--- src/rtl/seq_det_frame_ctrl.sv ---
// Frame sequencer for serial sequence detectors: accepts a word, clears the detector,
// streams the word MSB-first and counts detector pulses, then returns the count.
module seq_det_frame_ctrl #(
    parameter int WIDTH = 8,
    parameter int CNT_W = 4
) (
    input  logic             clk,
    input  logic             rst,
    input  logic             in_valid,
    input  logic [WIDTH-1:0] in_data,
    output logic             in_ready,
    output logic             ser_out,
    output logic             det_clr,
    input  logic             det_in,
    output logic             res_valid,
    output logic [CNT_W-1:0] res_count,
    output logic             res_hit,
    input  logic             res_ready,
    output logic             busy
);

    localparam int               IDX_W    = (WIDTH > 2) ? $clog2(WIDTH) : 1;
    localparam logic [IDX_W-1:0] IDX_LAST = IDX_W'(WIDTH - 1);
    localparam logic [CNT_W-1:0] CNT_MAX  = '1;

    typedef enum logic [2:0] {
        S_IDLE,
        S_CLR,
        S_SHIFT,
        S_DRAIN,
        S_DONE
    } state_t;

    state_t           state, state_nx;
    logic [WIDTH-1:0] sreg;
    logic [IDX_W-1:0] idx;
    logic [CNT_W-1:0] count;
    logic             sample;

    // NOTE: state-holding blocks use non-blocking assignments so every register
    // samples the pre-edge values regardless of block evaluation order.
    always_ff @(posedge clk or negedge rst) begin
        if (!rst) state <= S_IDLE;
        else      state <= state_nx;
    end

    // NOTE: every signal driven here gets a default first so no path infers a latch.
    always_comb begin
        state_nx  = state;
        in_ready  = 1'b0;
        det_clr   = 1'b0;
        ser_out   = 1'b0;
        res_valid = 1'b0;
        busy      = 1'b1;
        case (state)
            S_IDLE: begin
                in_ready = 1'b1;
                busy     = 1'b0;
                if (in_valid) state_nx = S_CLR;
            end
            S_CLR: begin
                det_clr  = 1'b1;
                state_nx = S_SHIFT;
            end
            S_SHIFT: begin
                ser_out = sreg[WIDTH-1];
                if (idx == IDX_LAST) state_nx = S_DRAIN;
            end
            S_DRAIN: state_nx = S_DONE;
            S_DONE: begin
                res_valid = 1'b1;
                if (res_ready) state_nx = S_IDLE;
            end
            default: state_nx = S_IDLE;
        endcase
    end

    // The detector answers one cycle after each bit, so the first SHIFT cycle
    // still shows the cleared detector and the DRAIN cycle shows the last bit.
    assign sample = ((state == S_SHIFT) && (idx != '0)) || (state == S_DRAIN);

    always_ff @(posedge clk or negedge rst) begin
        if (!rst) begin
            sreg  <= '0;
            idx   <= '0;
            count <= '0;
        end else begin
            if (state == S_IDLE && in_valid) begin
                sreg  <= in_data;
                idx   <= '0;
                count <= '0;
            end else if (state == S_SHIFT) begin
                sreg <= {sreg[WIDTH-2:0], 1'b0};
                idx  <= idx + 1'b1;
            end
            if (sample && det_in && count != CNT_MAX) count <= count + 1'b1;
        end
    end

    assign res_count = count;
    assign res_hit   = (count != '0);

endmodule

--- config.mk ---
export PLATFORM = asap7
export DESIGN_NAME = seq_det_frame_ctrl
export DESIGN_NICKNAME = d
export VERILOG_FILES = /design/src/rtl/seq_det_frame_ctrl.sv
export SDC_FILE = /design/constraint.sdc
export NUM_CORES = 1
export LEC_CHECK = 0
export BUFFER_PORTS_ARGS = -buffer_cell BUFx2_ASAP7_75t_R
export CAP_MARGIN = 20
export CELL_PAD_IN_SITES_DETAIL_PLACEMENT = 1
export CELL_PAD_IN_SITES_GLOBAL_PLACEMENT = 1
export CORE_MARGIN = 0.5
export CORE_UTILIZATION = 35
export CORNER = TC
export DETAILED_ROUTE_END_ITERATION = 10
export PLACE_DENSITY_LB_ADDON = 0.12
export RECOVER_POWER = 50
export SYNTH_ARGS = -nofsm -noshare
export SYNTH_HDL_FRONTEND = slang
export SYNTH_SLANG_ARGS = --single-unit
--- constraint.sdc ---
# times in ps, capacitances in fF
create_clock -name clk -period 270 [get_ports clk]
set_clock_uncertainty 15 [all_clocks]
set_input_delay 54 -clock clk [delete_from_list [all_inputs] [get_ports clk]]
set_output_delay 54 -clock clk [all_outputs]
set_load 3 [all_outputs]
Yosys cells after proc, flatten, opt, wreduce, memory -nomap -nowiden
Index checks and enable logic that the tools add are counted.

Input port bits: 13. Output and inout bits: 10. Flip-flop bits (word level): 18.

Reduce and logical (&&, ||, !) cells: 11. Equality and inequality tests: 9. Mux-type cells: 15. $add $sub $neg: 2.

Operator list (number): $mux 8 (2); $mux 3 (5); $pmux 3 s5 (1); $mux 4 (2); $eq 3x2->1 const B (2); $eq 3x3->1 const B (2); $ne 2x2->1 const B (3); $mux 1 (5); $add 4x1->4 const B (1); $logic_and 1x1->1 (4); $ne 4x4->1 const B (1); $reduce_bool 2->1 (2); $reduce_bool 4->1 (1); $add 3x1->3 const B (1); $eq 3x1->1 const B (1); $logic_not 3->1 (1); $reduce_and 3->1 (1); $reduce_bool 3->1 (1); $logic_or 1x1->1 (1).

Logic depth before layout (Yosys ltp)
Gate-level depths: netlist (run 1).

Depth after elaboration: 6. Mapped depth: 5.

Worst setup path before layout (run 1)
No wires, ideal clock.

Path kind: reg2reg. Start: reg idx[0]. End: reg count[3], in the netlist res_count[3]. Period minus slack after synthesis: 256.6 ps. Arrival time: 213.3 ps. Path slack: 13.4 ps. Stages on the path, launching flop included: 6. Path buffers: 1. Cell sequence: DFFASRHQNx1 AND4x1 OR4x1 BUFx6f OR4x1 OAI21x1.

Cells in the longest elaborated chain, start to end: 6.

Ends and longest elaborated chain: from (decl) (line 36) `logic [IDX_W-1:0] idx;`; from (signal assigned) (line 94) `idx <= idx + 1'b1;`; $reduce_bool 3->1 (*) (line 80) `assign sample = ((state == S_SHIFT) && (idx != '0)) || (state == S_DRAIN);`; $logic_and 1x1->1 (*) (line 80); $logic_or 1x1->1 (*) (line 80); $logic_and 1x1->1 (*) (2 in a row) (line 96) `if (sample && det_in && count != CNT_MAX) count <= count + 1'b1;`; $mux 4 / $reduce_bool 2->1 (equally long branches); to (signal assigned) (line 96); to (decl) (line 37) `logic [CNT_W-1:0] count;`.

Every way passes the cells marked *; elsewhere a longest branch is shown, timed or not. A chain may end at the register's enable or synchronous reset.

Final worst setup path (run 1)
Start: reg state[0]. End: out ser_out.

Cells in the longest elaborated chain, start to end: 2.

Ends and longest elaborated chain: from (decl) (line 34) `state_t state, state_nx;`; from (signal assigned) (line 44) `else state <= state_nx;`; $eq 3x2->1 (line 55) `case (state)`; $mux 1 (line 55); to (decl) (line 12) `output logic ser_out,`.

Every way passes these cells.

==> results of run 1 <==
state kept, by name, indices dropped and copies added (netlist names):
signal / flops
state: 3
res_count: 4
sreg: 8
idx: 3
repair_timing:
action	4_1_cts	5_1_grt
resized for setup	4	10
hold endpoints to repair	18	0
hold buffers	1	0
pin swaps	2	1
endpoints found under the setup margin	5	5
setup buffers	1	3
power groups by stage:
stage	sequential [mW]	combinational, mW	clock (mW)
final	0.145	0.258	0.0488
after global routing	0.147	0.271	0.0521
after CTS	0.144	0.231	0.0499
after detailed placement	0.147	0.223	0
after global placement	0.147	0.221	0
after floorplan	0.148	0.175	0
cell families (layout without fill, tap and decap cells):
family                 count (synthesis)  count (layout)  share of synthesized area [%]
AND/OR/NAND/NOR                       35              35                           22.5
flip-flops                            18              18                           48.6
other                                  1              18                          0.312
buffers and inverters                 22              54                           8.11
XOR/XNOR                               1               1                           1.14
AO/OA/AOI/OAI                         23              23                           19.3
worst min path at each step:
stage                   endpoint  slack [ps]  depth (start not counted)
floorplan                 idx[0]          18                          0
global route             sreg[0]           7                          2
detailed placement  res_count[3]          51                          1
global placement    res_count[3]          51                          1
finish                   sreg[0]           9                          2
CTS                      sreg[0]           8                          2
final cells by class:
cell class / instances / area [um2]
inverter: 19 / 0.889
fill: 279 / 19.9
multi-input combinational: 59 / 6.14
tap: 46 / 1.34
tie: 18 / 0.787
timing repair buffer: 31 / 2.62
clock buffer: 4 / 0.394
sequential: 18 / 6.82
layer usage:
| metal | up-vias | global-route usage, % |
|---|---|---|
| M1 | 413 | - |
| M2 | 590 | 16.6 |
| M3 | 40 | 14.3 |
| M4 | 18 | 1.63 |
| M5 | 0 | 2.68 |
| M6 | 0 | 0 |
| M7 | - | 0 |
through the flow:
| stage | util, % | setup TNS, ps | worst slack [ps] | hold WS (ps) | instance area [um2] |
|---|---|---|---|---|---|
| 5_1_grt | 48.8 | -55.9 | -19.2 | 6.96 | 19.0 |
| 4_1_cts | 47.2 | -21.3 | -14.6 | 7.86 | 18.4 |
| 3_3_place_gp | 45.7 | 0 | 21.1 | 51.2 | 17.8 |
| 2_1_floorplan | - | 0 | 13.4 | 17.8 | 14.8 |
| 3_5_place_dp | 45.7 | 0 | 18.2 | 50.7 | 17.8 |
| 6_report | 48.8 | -25.1 | -11.2 | 8.70 | 19.0 |
cells in the mapped netlist (all sizes together):
| master | count | area, um2 |
|---|---|---|
| AO221 | 7 | 1.02 |
| OR3 | 1 | 0.0875 |
| OAI21 | 2 | 0.233 |
| AND2 | 2 | 0.175 |
| XNOR2 | 1 | 0.160 |
| AO21 | 5 | 0.452 |
| AND3 | 6 | 0.525 |
| AOI21 | 1 | 0.117 |
| OR2 | 4 | 0.379 |
| DFFASRHQN | 18 | 6.82 |
| NOR2 | 15 | 1.31 |
| OR4 | 2 | 0.204 |
| INV | 19 | 0.831 |
| OA211 | 5 | 0.583 |
| BUF | 3 | 0.306 |
| AND4 | 2 | 0.204 |
| NAND2 | 3 | 0.262 |
| OA21 | 3 | 0.306 |
| TIEHI | 1 | 0.0437 |
critical path, cell delays in order, from the launching register on:
cell	delay [ps]
DFFASRHQNx1	64
BUFx3	25
INVx2	10
OR3x1	34
NOR2x1	12
BUFx3	21
==> impl_metrics.env, run 1 <==
export IMPL_run_status="complete, but fails checks"
export IMPL_violations="setup timing"
export IMPL_clock_fmax_mhz=3560
export IMPL_core_rowCount=23
export IMPL_gp_congestion=0.495
export IMPL_boundaryPins=23
export IMPL_p_sw_mw=0.180
export IMPL_ys_seq_elements=18
export IMPL_dpl_cell_count=186
export IMPL_clock_latency_ps=45
export IMPL_grt_pass1_vias=1052
export IMPL_reg2regPathDepth=4
export IMPL_cp_required_ps=201
export IMPL_peakVddDrop_v=0.00638
export IMPL_power_leakage_nw=13.0
export IMPL_initial_core_util_pct=36.1
export IMPL_tightest_slew_ps=83.4
export IMPL_p_seq_share_pct=32.1
export IMPL_drtPass1Iterations=2
export IMPL_start_kind="flip-flop"
export IMPL_power_density_mw_per_mm2=23800
export IMPL_num_antenna_cells=0
export IMPL_path_max_fanout=4
export IMPL_coreArea_um2=38.9
export IMPL_finalPower_mw=0.452
export IMPL_die_y_um=7.33
export IMPL_die_area_um2=53.7
export IMPL_cp_arrival_ps=212
export IMPL_internal_power_mw=0.272
export IMPL_fin_ws_ps=-11.2
export IMPL_h_tree_depth=1
export IMPL_synth_warnings=1
export IMPL_dp_final_hpwl_um=216
export IMPL_grt_max_degree=19
export IMPL_wl_m4_um=13
export IMPL_setup_viol=4
export IMPL_nNetsFinal=163
export IMPL_grt_pass1_wl_um=463
export IMPL_maxCapViolCount=0
export IMPL_drcViolationCount=0
export IMPL_highest_layer="M5"
export IMPL_clockBufferDepth=2
export IMPL_m2_length_um=118
export IMPL_drive_gt1_share_pct=36.9
export IMPL_drv_slew=0
export IMPL_numCtsBuffers=3
export IMPL_seq_area_frac_synth_pct=48.6
export IMPL_overflow=0
export IMPL_area_delta_synth_final_pct=35.4
export IMPL_min_period_ps=281
export IMPL_grt_usage_pct=7.18
export IMPL_combPwrFrac_pct=57.1
export IMPL_hold_class="primary input to flip-flop"
export IMPL_r2r_slack_ps=10
export IMPL_crit_path_end_kind="primary output"
export IMPL_final_cells=195
export IMPL_fp_dieW_um=7.33
export IMPL_drt_total_wl_um=283
export IMPL_layout_commonest_cell="BUFx2"
export IMPL_clkSinkCount=18
export IMPL_syn_area_um2=14.0
export IMPL_num_vias=1061
export IMPL_endpoint="ser_out"
export IMPL_avgSynthCellArea_um2=0.140
export IMPL_crit_start="state[0]"
export IMPL_clk_pin_slew_ps=32
export IMPL_ys_types=23
export IMPL_port_buffers=22
export IMPL_wl_m3_um=140
export IMPL_wire_per_inst_um=1.45
export IMPL_r2r_start="state[2]"
export IMPL_critical_path_class="flip-flop to primary output"
export IMPL_final_cell_mix="BUFx2, DFFASRHQNx1, TIEHIx1"
export IMPL_synthCells=100
export IMPL_hold_viol=0
export IMPL_p_sw_share_pct=39.9
export IMPL_rsz0062_at_grt="yes"
export IMPL_worstReg2RegEnd="idx[2]"
export IMPL_cts_tree="done"
export IMPL_ant_nets=0
export IMPL_min_delay_start="in_data[0]"
export IMPL_timing_final_crit_share_pct=104
export IMPL_routed_via_density=5.44
export IMPL_dr_first_iter_drc_count=33
export IMPL_relSlewSlack_pct=73.9
export IMPL_pwr_share_clk_pct=10.8
export IMPL_ctsRootBufferMaster="BUFx2"
No activity file was read; power rests on OpenSTA's default activity.
==> inputs of run 2 (changes only) <==
--- a/config.mk
+++ b/config.mk
@@ -13,6 +13,7 @@
 export CORE_UTILIZATION = 35
 export CORNER = TC
 export DETAILED_ROUTE_END_ITERATION = 10
+export MAX_ROUTING_LAYER = M5
 export PLACE_DENSITY_LB_ADDON = 0.12
 export RECOVER_POWER = 50
 export SYNTH_ARGS = -nofsm -noshare
==> run 2 against run 1 <==
Compared with the run above: the run still ends with setup timing unresolved; flip-flop and latch count unchanged; clock power about the same; design area decreased by 0.46%; first-iteration DRC count increased by 3.0%; critical endpoint is now busy; largest cell class unchanged; largest power group unchanged.
==> impl_metrics.env, run 2 (synthesis results as in run 1) <==
export IMPL_run_status="complete, but fails checks"
export IMPL_violations="setup timing"
export IMPL_gp_congestion=0.519
export IMPL_grt_max_degree=19
export IMPL_hold_viol=0
export IMPL_port_buffers=22
export IMPL_largest_register_ffs=8
export IMPL_coreArea_um2=38.9
export IMPL_clk_pin_slew_ps=32
export IMPL_busiest_layer="M2"
export IMPL_grt_usage_pct=9.30
export IMPL_ctsRootBufferMaster="BUFx2"
export IMPL_fin_ws_ps=-11.7
export IMPL_clock_latency_ps=45
export IMPL_path_cells="BUFx3 > BUFx3 > AND3x4 > INVx2 > BUFx6f"
export IMPL_nNetsFinal=163
export IMPL_final_cell_mix="BUFx2, DFFASRHQNx1, TIEHIx1"
export IMPL_numCtsBuffers=3
export IMPL_ant_nets=0
export IMPL_dpl_cell_count=186
export IMPL_peakVddDrop_v=0.00580
export IMPL_p_sw_share_pct=40.1
export IMPL_p_sw_mw=0.179
export IMPL_r2r_start="state[0]"
export IMPL_top_register="sreg"
export IMPL_grt_use_m4_pct=1.47
export IMPL_drt_total_wl_um=282
export IMPL_timing_final_crit_share_pct=104
export IMPL_m2_usage_pct=16.5
export IMPL_pwr_share_clk_pct=10.9
export IMPL_tightest_slew_ps=82.2
export IMPL_wl_m3_um=141
export IMPL_die_area_um2=53.7
export IMPL_drcViolationCount=0
export IMPL_crit_start="state[0]"
export IMPL_rsz0062_at_grt="yes"
export IMPL_m2_length_um=115
export IMPL_drtPass1Iterations=2
export IMPL_boundaryPins=23
export IMPL_slowest_delay_ps=66
export IMPL_num_vias=1050
export IMPL_min_period_ps=282
export IMPL_initial_core_util_pct=36.1
export IMPL_clock_fmax_mhz=3550
export IMPL_clkSinkCount=18
export IMPL_power_density_mw_per_mm2=23700
export IMPL_routed_via_density=5.38
export IMPL_area_delta_synth_final_pct=34.8
export IMPL_p_seq_share_pct=32.2
export IMPL_wl_m4_um=12
export IMPL_critical_path_class="flip-flop to primary output"
export IMPL_overflow=0
export IMPL_setup_viol=4
export IMPL_hold_class="primary input to flip-flop"
export IMPL_power_leakage_nw=12.8
export IMPL_grtUsagem3_pct=14.2
export IMPL_drive_gt1_share_pct=36.2
export IMPL_drv_slew=0
export IMPL_num_antenna_cells=0
export IMPL_dp_final_hpwl_um=216
export IMPL_dp_slack_ps=17.7
export IMPL_cpMaxStageDelayCell="DFFASRHQNx1"
export IMPL_relSlewSlack_pct=74.3
export IMPL_cp_arrival_ps=213
export IMPL_maxCapViolCount=0
export IMPL_start_kind="flip-flop"
export IMPL_grt_pass1_wl_um=458
export IMPL_dr_first_iter_drc_count=34
export IMPL_final_cells=195
export IMPL_path_max_fanout=4
export IMPL_die_y_um=7.33
export IMPL_core_rowCount=23
export IMPL_cp_required_ps=201
export IMPL_fp_dieW_um=7.33
export IMPL_cts_tree="done"
export IMPL_grt_pass1_vias=1043
export IMPL_combPwrFrac_pct=56.8
export IMPL_clockBufferDepth=2
export IMPL_h_tree_depth=1
export IMPL_critical_path_most_common_cell="BUFx3"
export IMPL_wire_per_inst_um=1.45
export IMPL_crit_path_end_kind="primary output"
export IMPL_layout_commonest_cell="BUFx2"
export IMPL_internal_power_mw=0.268
export IMPL_min_delay_start="in_data[0]"
[run 2: cell count changes in the layout (fill, tap and decap cells not counted)]
cell / before / now
BUFx3: 10 / 11
BUFx6f: 3 / 2
INVx1: 16 / 17
INVx3: 1 / 0
[run 2: routing by layer]
metal | vias up | share of wire [%]
M1 | 413 | -
M2 | 576 | 41
M3 | 43 | 50
M4 | 18 | 4.3
M5 | 0 | 4.3
M6 | 0 | 0
M7 | - | 0
[run 2: final timing paths]
path                           endpoint  slack, ps  cells after the start
setup / recovery                   busy        -12                      5
hold / removal                  sreg[0]          8                      2
setup reg to reg           res_count[2]         11                      7
hold reg to reg            res_count[3]         49                      1
max in group asynchronous       sreg[5]        204                      2
min in group asynchronous  res_count[1]         11                      2
[run 2: per-stage QoR]
step	area (um2)	TNS, ps	total power [mW]	hold slack (ps)	util [%]
2_1_floorplan	14.8	0	0.323	17.8	-
3_3_place_gp	17.8	0	0.368	51.2	45.7
3_5_place_dp	17.8	0	0.370	50.9	45.7
4_1_cts	18.4	-21.8	0.425	8.04	47.2
5_1_grt	18.9	-62.6	0.465	7.17	48.6
6_report	18.9	-29.1	0.448	8.42	48.6
[run 2: repair_timing]
| item | 4_1_cts | 5_1_grt |
|---|---|---|
| pin swaps | 1 | 2 |
| setup buffers | 1 | 3 |
| gates cloned | 0 | 0 |
| gates resized for setup | 4 | 8 |
| hold buffers | 1 | 0 |
| hold endpoints to repair | 18 | 0 |
| endpoints found under the setup margin | 5 | 6 |
[run 2: final cells by class]
| type | instances | area [um2] |
|---|---|---|
| multi-input cells | 59 | 6.14 |
| repair buffers | 31 | 2.57 |
| flip-flops and latches | 18 | 6.82 |
| tie cells | 18 | 0.787 |
| inverters | 19 | 0.860 |
| well taps | 46 | 1.34 |
| fillers | 280 | 20.0 |
| clock buffers | 4 | 0.394 |
[run 2: worst max-delay path: cells and delay by family (launching register included)]
| family | cells | cell delay (ps) |
|---|---|---|
| flops | 1 | 66 |
| simple gates | 1 | 28 |
| buf+inv | 4 | 72 |
[run 2: power by group through the flow]
| stage | clock network (mW) | logic [mW] | registers [mW] |
|---|---|---|---|
| 6_report | 0.0489 | 0.255 | 0.144 |
| 5_1_grt | 0.0523 | 0.266 | 0.147 |
| 4_1_cts | 0.0499 | 0.231 | 0.144 |
| 3_5_place_dp | 0 | 0.223 | 0.147 |
| 3_3_place_gp | 0 | 0.221 | 0.147 |
| 2_1_floorplan | 0 | 0.175 | 0.148 |
==> inputs of run 3 (changes only) <==
--- a/config.mk
+++ b/config.mk
@@ -5,7 +5,8 @@
 export SDC_FILE = /design/constraint.sdc
 export NUM_CORES = 1
 export LEC_CHECK = 0
-export BUFFER_PORTS_ARGS = -buffer_cell BUFx2_ASAP7_75t_R
+export ABC_AREA = 1
+export BUFFER_PORTS_ARGS = -buffer_cell BUFx4_ASAP7_75t_R
 export CAP_MARGIN = 20
 export CELL_PAD_IN_SITES_DETAIL_PLACEMENT = 1
 export CELL_PAD_IN_SITES_GLOBAL_PLACEMENT = 1
==> run 3 against run 2 <==
Compared with the run above: the run still ends with setup timing unresolved; sequential power about the same; first-iteration DRC count down 79%; final cell count up 21%.
==> impl_metrics.env, run 3 <==
export IMPL_path_cells="BUFx3 > NAND2x2 > NOR2x2 > INVx2 > BUFx6f"
export IMPL_drive_gt1_share_pct=39.2
export IMPL_num_antenna_cells=0
export IMPL_port_buffers=22
export IMPL_fp_dieW_um=7.82
export IMPL_finalPower_mw=0.606
export IMPL_largest_register_ffs=8
export IMPL_grt_usage_pct=9.79
export IMPL_die_y_um=7.82
export IMPL_clock_fmax_mhz=3640
export IMPL_yosys_top_cells_area="DFFASRHQNx1, NAND2x1, AOI22x1, INVx1, NAND3x1"
export IMPL_rsz0062_at_grt="yes"
export IMPL_power_density_mw_per_mm2=25500
export IMPL_grt_pass1_wl_um=557
export IMPL_cp_required_ps=201
export IMPL_fin_ws_ps=-5.06
export IMPL_ys_types=25
export IMPL_violations="setup timing"
export IMPL_clk_pin_slew_ps=32
export IMPL_final_cell_mix="BUFx3, NAND2x1, DFFASRHQNx1, TIEHIx1"
export IMPL_cp_arrival_ps=206
export IMPL_clockBufferDepth=2
export IMPL_routed_via_density=5.30
export IMPL_min_period_ps=275
export IMPL_power_leakage_nw=18.5
export IMPL_worstReg2RegEnd="sreg[4]"
export IMPL_grt_pass1_vias=1304
export IMPL_core_rowCount=25
export IMPL_boundaryPins=23
export IMPL_hold_class="primary input to flip-flop"
export IMPL_fillers=344
export IMPL_start_kind="flip-flop"
export IMPL_tightest_slew_ps=82.7
export IMPL_drtPass1Iterations=4
export IMPL_run_status="complete, but fails checks"
export IMPL_synth_top_area_share_pct=42.0
export IMPL_avgSynthCellArea_um2=0.139
export IMPL_h_tree_depth=1
export IMPL_hold_path_depth=3
export IMPL_slowest_delay_ps=68
export IMPL_drt_total_wl_um=349
export IMPL_hold_viol=0
export IMPL_wire_per_inst_um=1.48
export IMPL_cpMaxStageDelayCell="DFFASRHQNx1"
export IMPL_nNetsFinal=201
export IMPL_synthCells=117
export IMPL_numCtsBuffers=3
export IMPL_clkSinkCount=18
export IMPL_r2r_slack_ps=11
export IMPL_layout_commonest_cell="BUFx3"
export IMPL_timing_final_crit_share_pct=102
export IMPL_relSlewSlack_pct=74.2
export IMPL_syn_area_um2=16.3
export IMPL_top_register="sreg"
export IMPL_overflow=0
export IMPL_ys_dominant_reg_cell="DFFASRHQNx1"
export IMPL_setup_viol=4
export IMPL_initial_core_util_pct=35.7
export IMPL_reg2regPathDepth=7
export IMPL_critical_path_class="flip-flop to primary output"
export IMPL_area_delta_synth_final_pct=46.5
export IMPL_ys_seq_elements=18
export IMPL_dp_final_hpwl_um=246
export IMPL_crit_path_end_kind="primary output"
export IMPL_async_reset_ff_share_pct=100
export IMPL_clock_latency_ps=46
export IMPL_cts_tree="done"
export IMPL_num_vias=1250
export IMPL_gp_congestion=0.502
export IMPL_drv_slew=0
export IMPL_maxCapViolCount=0
export IMPL_dr_first_iter_drc_count=7
export IMPL_coreArea_um2=45.6
export IMPL_ctsRootBufferMaster="BUFx2"
export IMPL_peakVddDrop_v=0.00436
export IMPL_r2r_start="state[0]"
export IMPL_grt_max_degree=19
export IMPL_synth_warnings=1
export IMPL_seq_area_frac_synth_pct=42.0
export IMPL_drcViolationCount=0
export IMPL_min_delay_start="in_data[7]"
export IMPL_synth_commonest_cells="NAND2x1, INVx1, DFFASRHQNx1"
export IMPL_synth_most_common_cell="NAND2x1"
export IMPL_timing_setup_tns_ps=-9.05
export IMPL_die_area_um2=61.1
export IMPL_ant_nets=0
export IMPL_holdPathEnd="sreg[7]"
export IMPL_path_max_fanout=4
export IMPL_yosysTopAreaCell="DFFASRHQNx1"
==> run 3: cell type report <==
cell class | count | area [um2] | share of cell area (%)
inverter | 22 | 1.11 | 4.65
timing repair buffer | 53 | 5.18 | 21.7
tap | 50 | 1.46 | 6.12
clock buffer | 3 | 0.219 | 0.919
sequential | 18 | 6.82 | 28.7
tie | 18 | 0.787 | 3.31
multi-input combinational | 72 | 8.24 | 34.6
==> run 3: stage by stage <==
stage / instance area (um2) / cells / setup slack [ps] / hold slack (ps) / util [%]
5_1_grt: 23.8 / 236 / -12.8 / 12.5 / 52.3
6_report: 23.8 / 236 / -5.06 / 13.1 / 52.3
3_3_place_gp: 21.1 / 210 / 25.5 / 48.4 / 46.3
2_1_floorplan: 17.0 / 134 / 15.5 / 17.8 / -
3_5_place_dp: 21.1 / 210 / 22.5 / 49.0 / 46.3
4_1_cts: 23.0 / 227 / -4.66 / 8.84 / 50.4
==> run 3: kinds of logic (layout without fill, tap and decap cells) <==
logic type	count (synthesis)	count (layout)	synth area share (%)
compound gates	25	25	18.1
simple gates	45	45	29.1
xor+xnor	2	2	1.97
buf+inv	26	78	8.61
other cells	1	18	0.269
flops	18	18	42.0
==> run 3: power breakdown <==
part	switching, mW	internal, mW	total (mW)
Sequential	0.0220	0.119	0.141
Clock	0.0242	0.0116	0.0358
Combinational	0.225	0.204	0.429
==> run 3: what timing repair did <==
action,in CTS,in global routing
endpoints found under the hold margin,18,0
resized for setup,15,3
setup endpoints to repair,7,6
hold buffers,1,0
setup buffers,13,9
pin swaps,3,2
==> run 3: worst max path at each step <==
| stage | to | cells after the start | startpoint |
|---|---|---|---|
| 3_5_place_dp | sreg[6] | 6 | state[0] |
| 2_1_floorplan | res_count[2] | 6 | state[0] |
| 6_report | busy | 5 | state[0] |
| 4_1_cts | busy | 5 | state[2] |
| 3_3_place_gp | sreg[0] | 5 | state[0] |
| 5_1_grt | busy | 5 | state[0] |
==> run 3: worst max-delay path: cells and delay by family (launching register included) <==
kind | cells | cell delay [ps]
flip-flops | 1 | 68
buffers and inverters | 3 | 58
AND/OR/NAND/NOR | 2 | 34
==> run 3: layer usage <==
metal	track usage (%)	up-vias	routed length (um)
M7	-	-	0
M6	-	0	0
M5	2.35	0	11
M4	1.69	15	18
M3	16.9	48	184
M2	15.5	696	135
M1	-	491	-
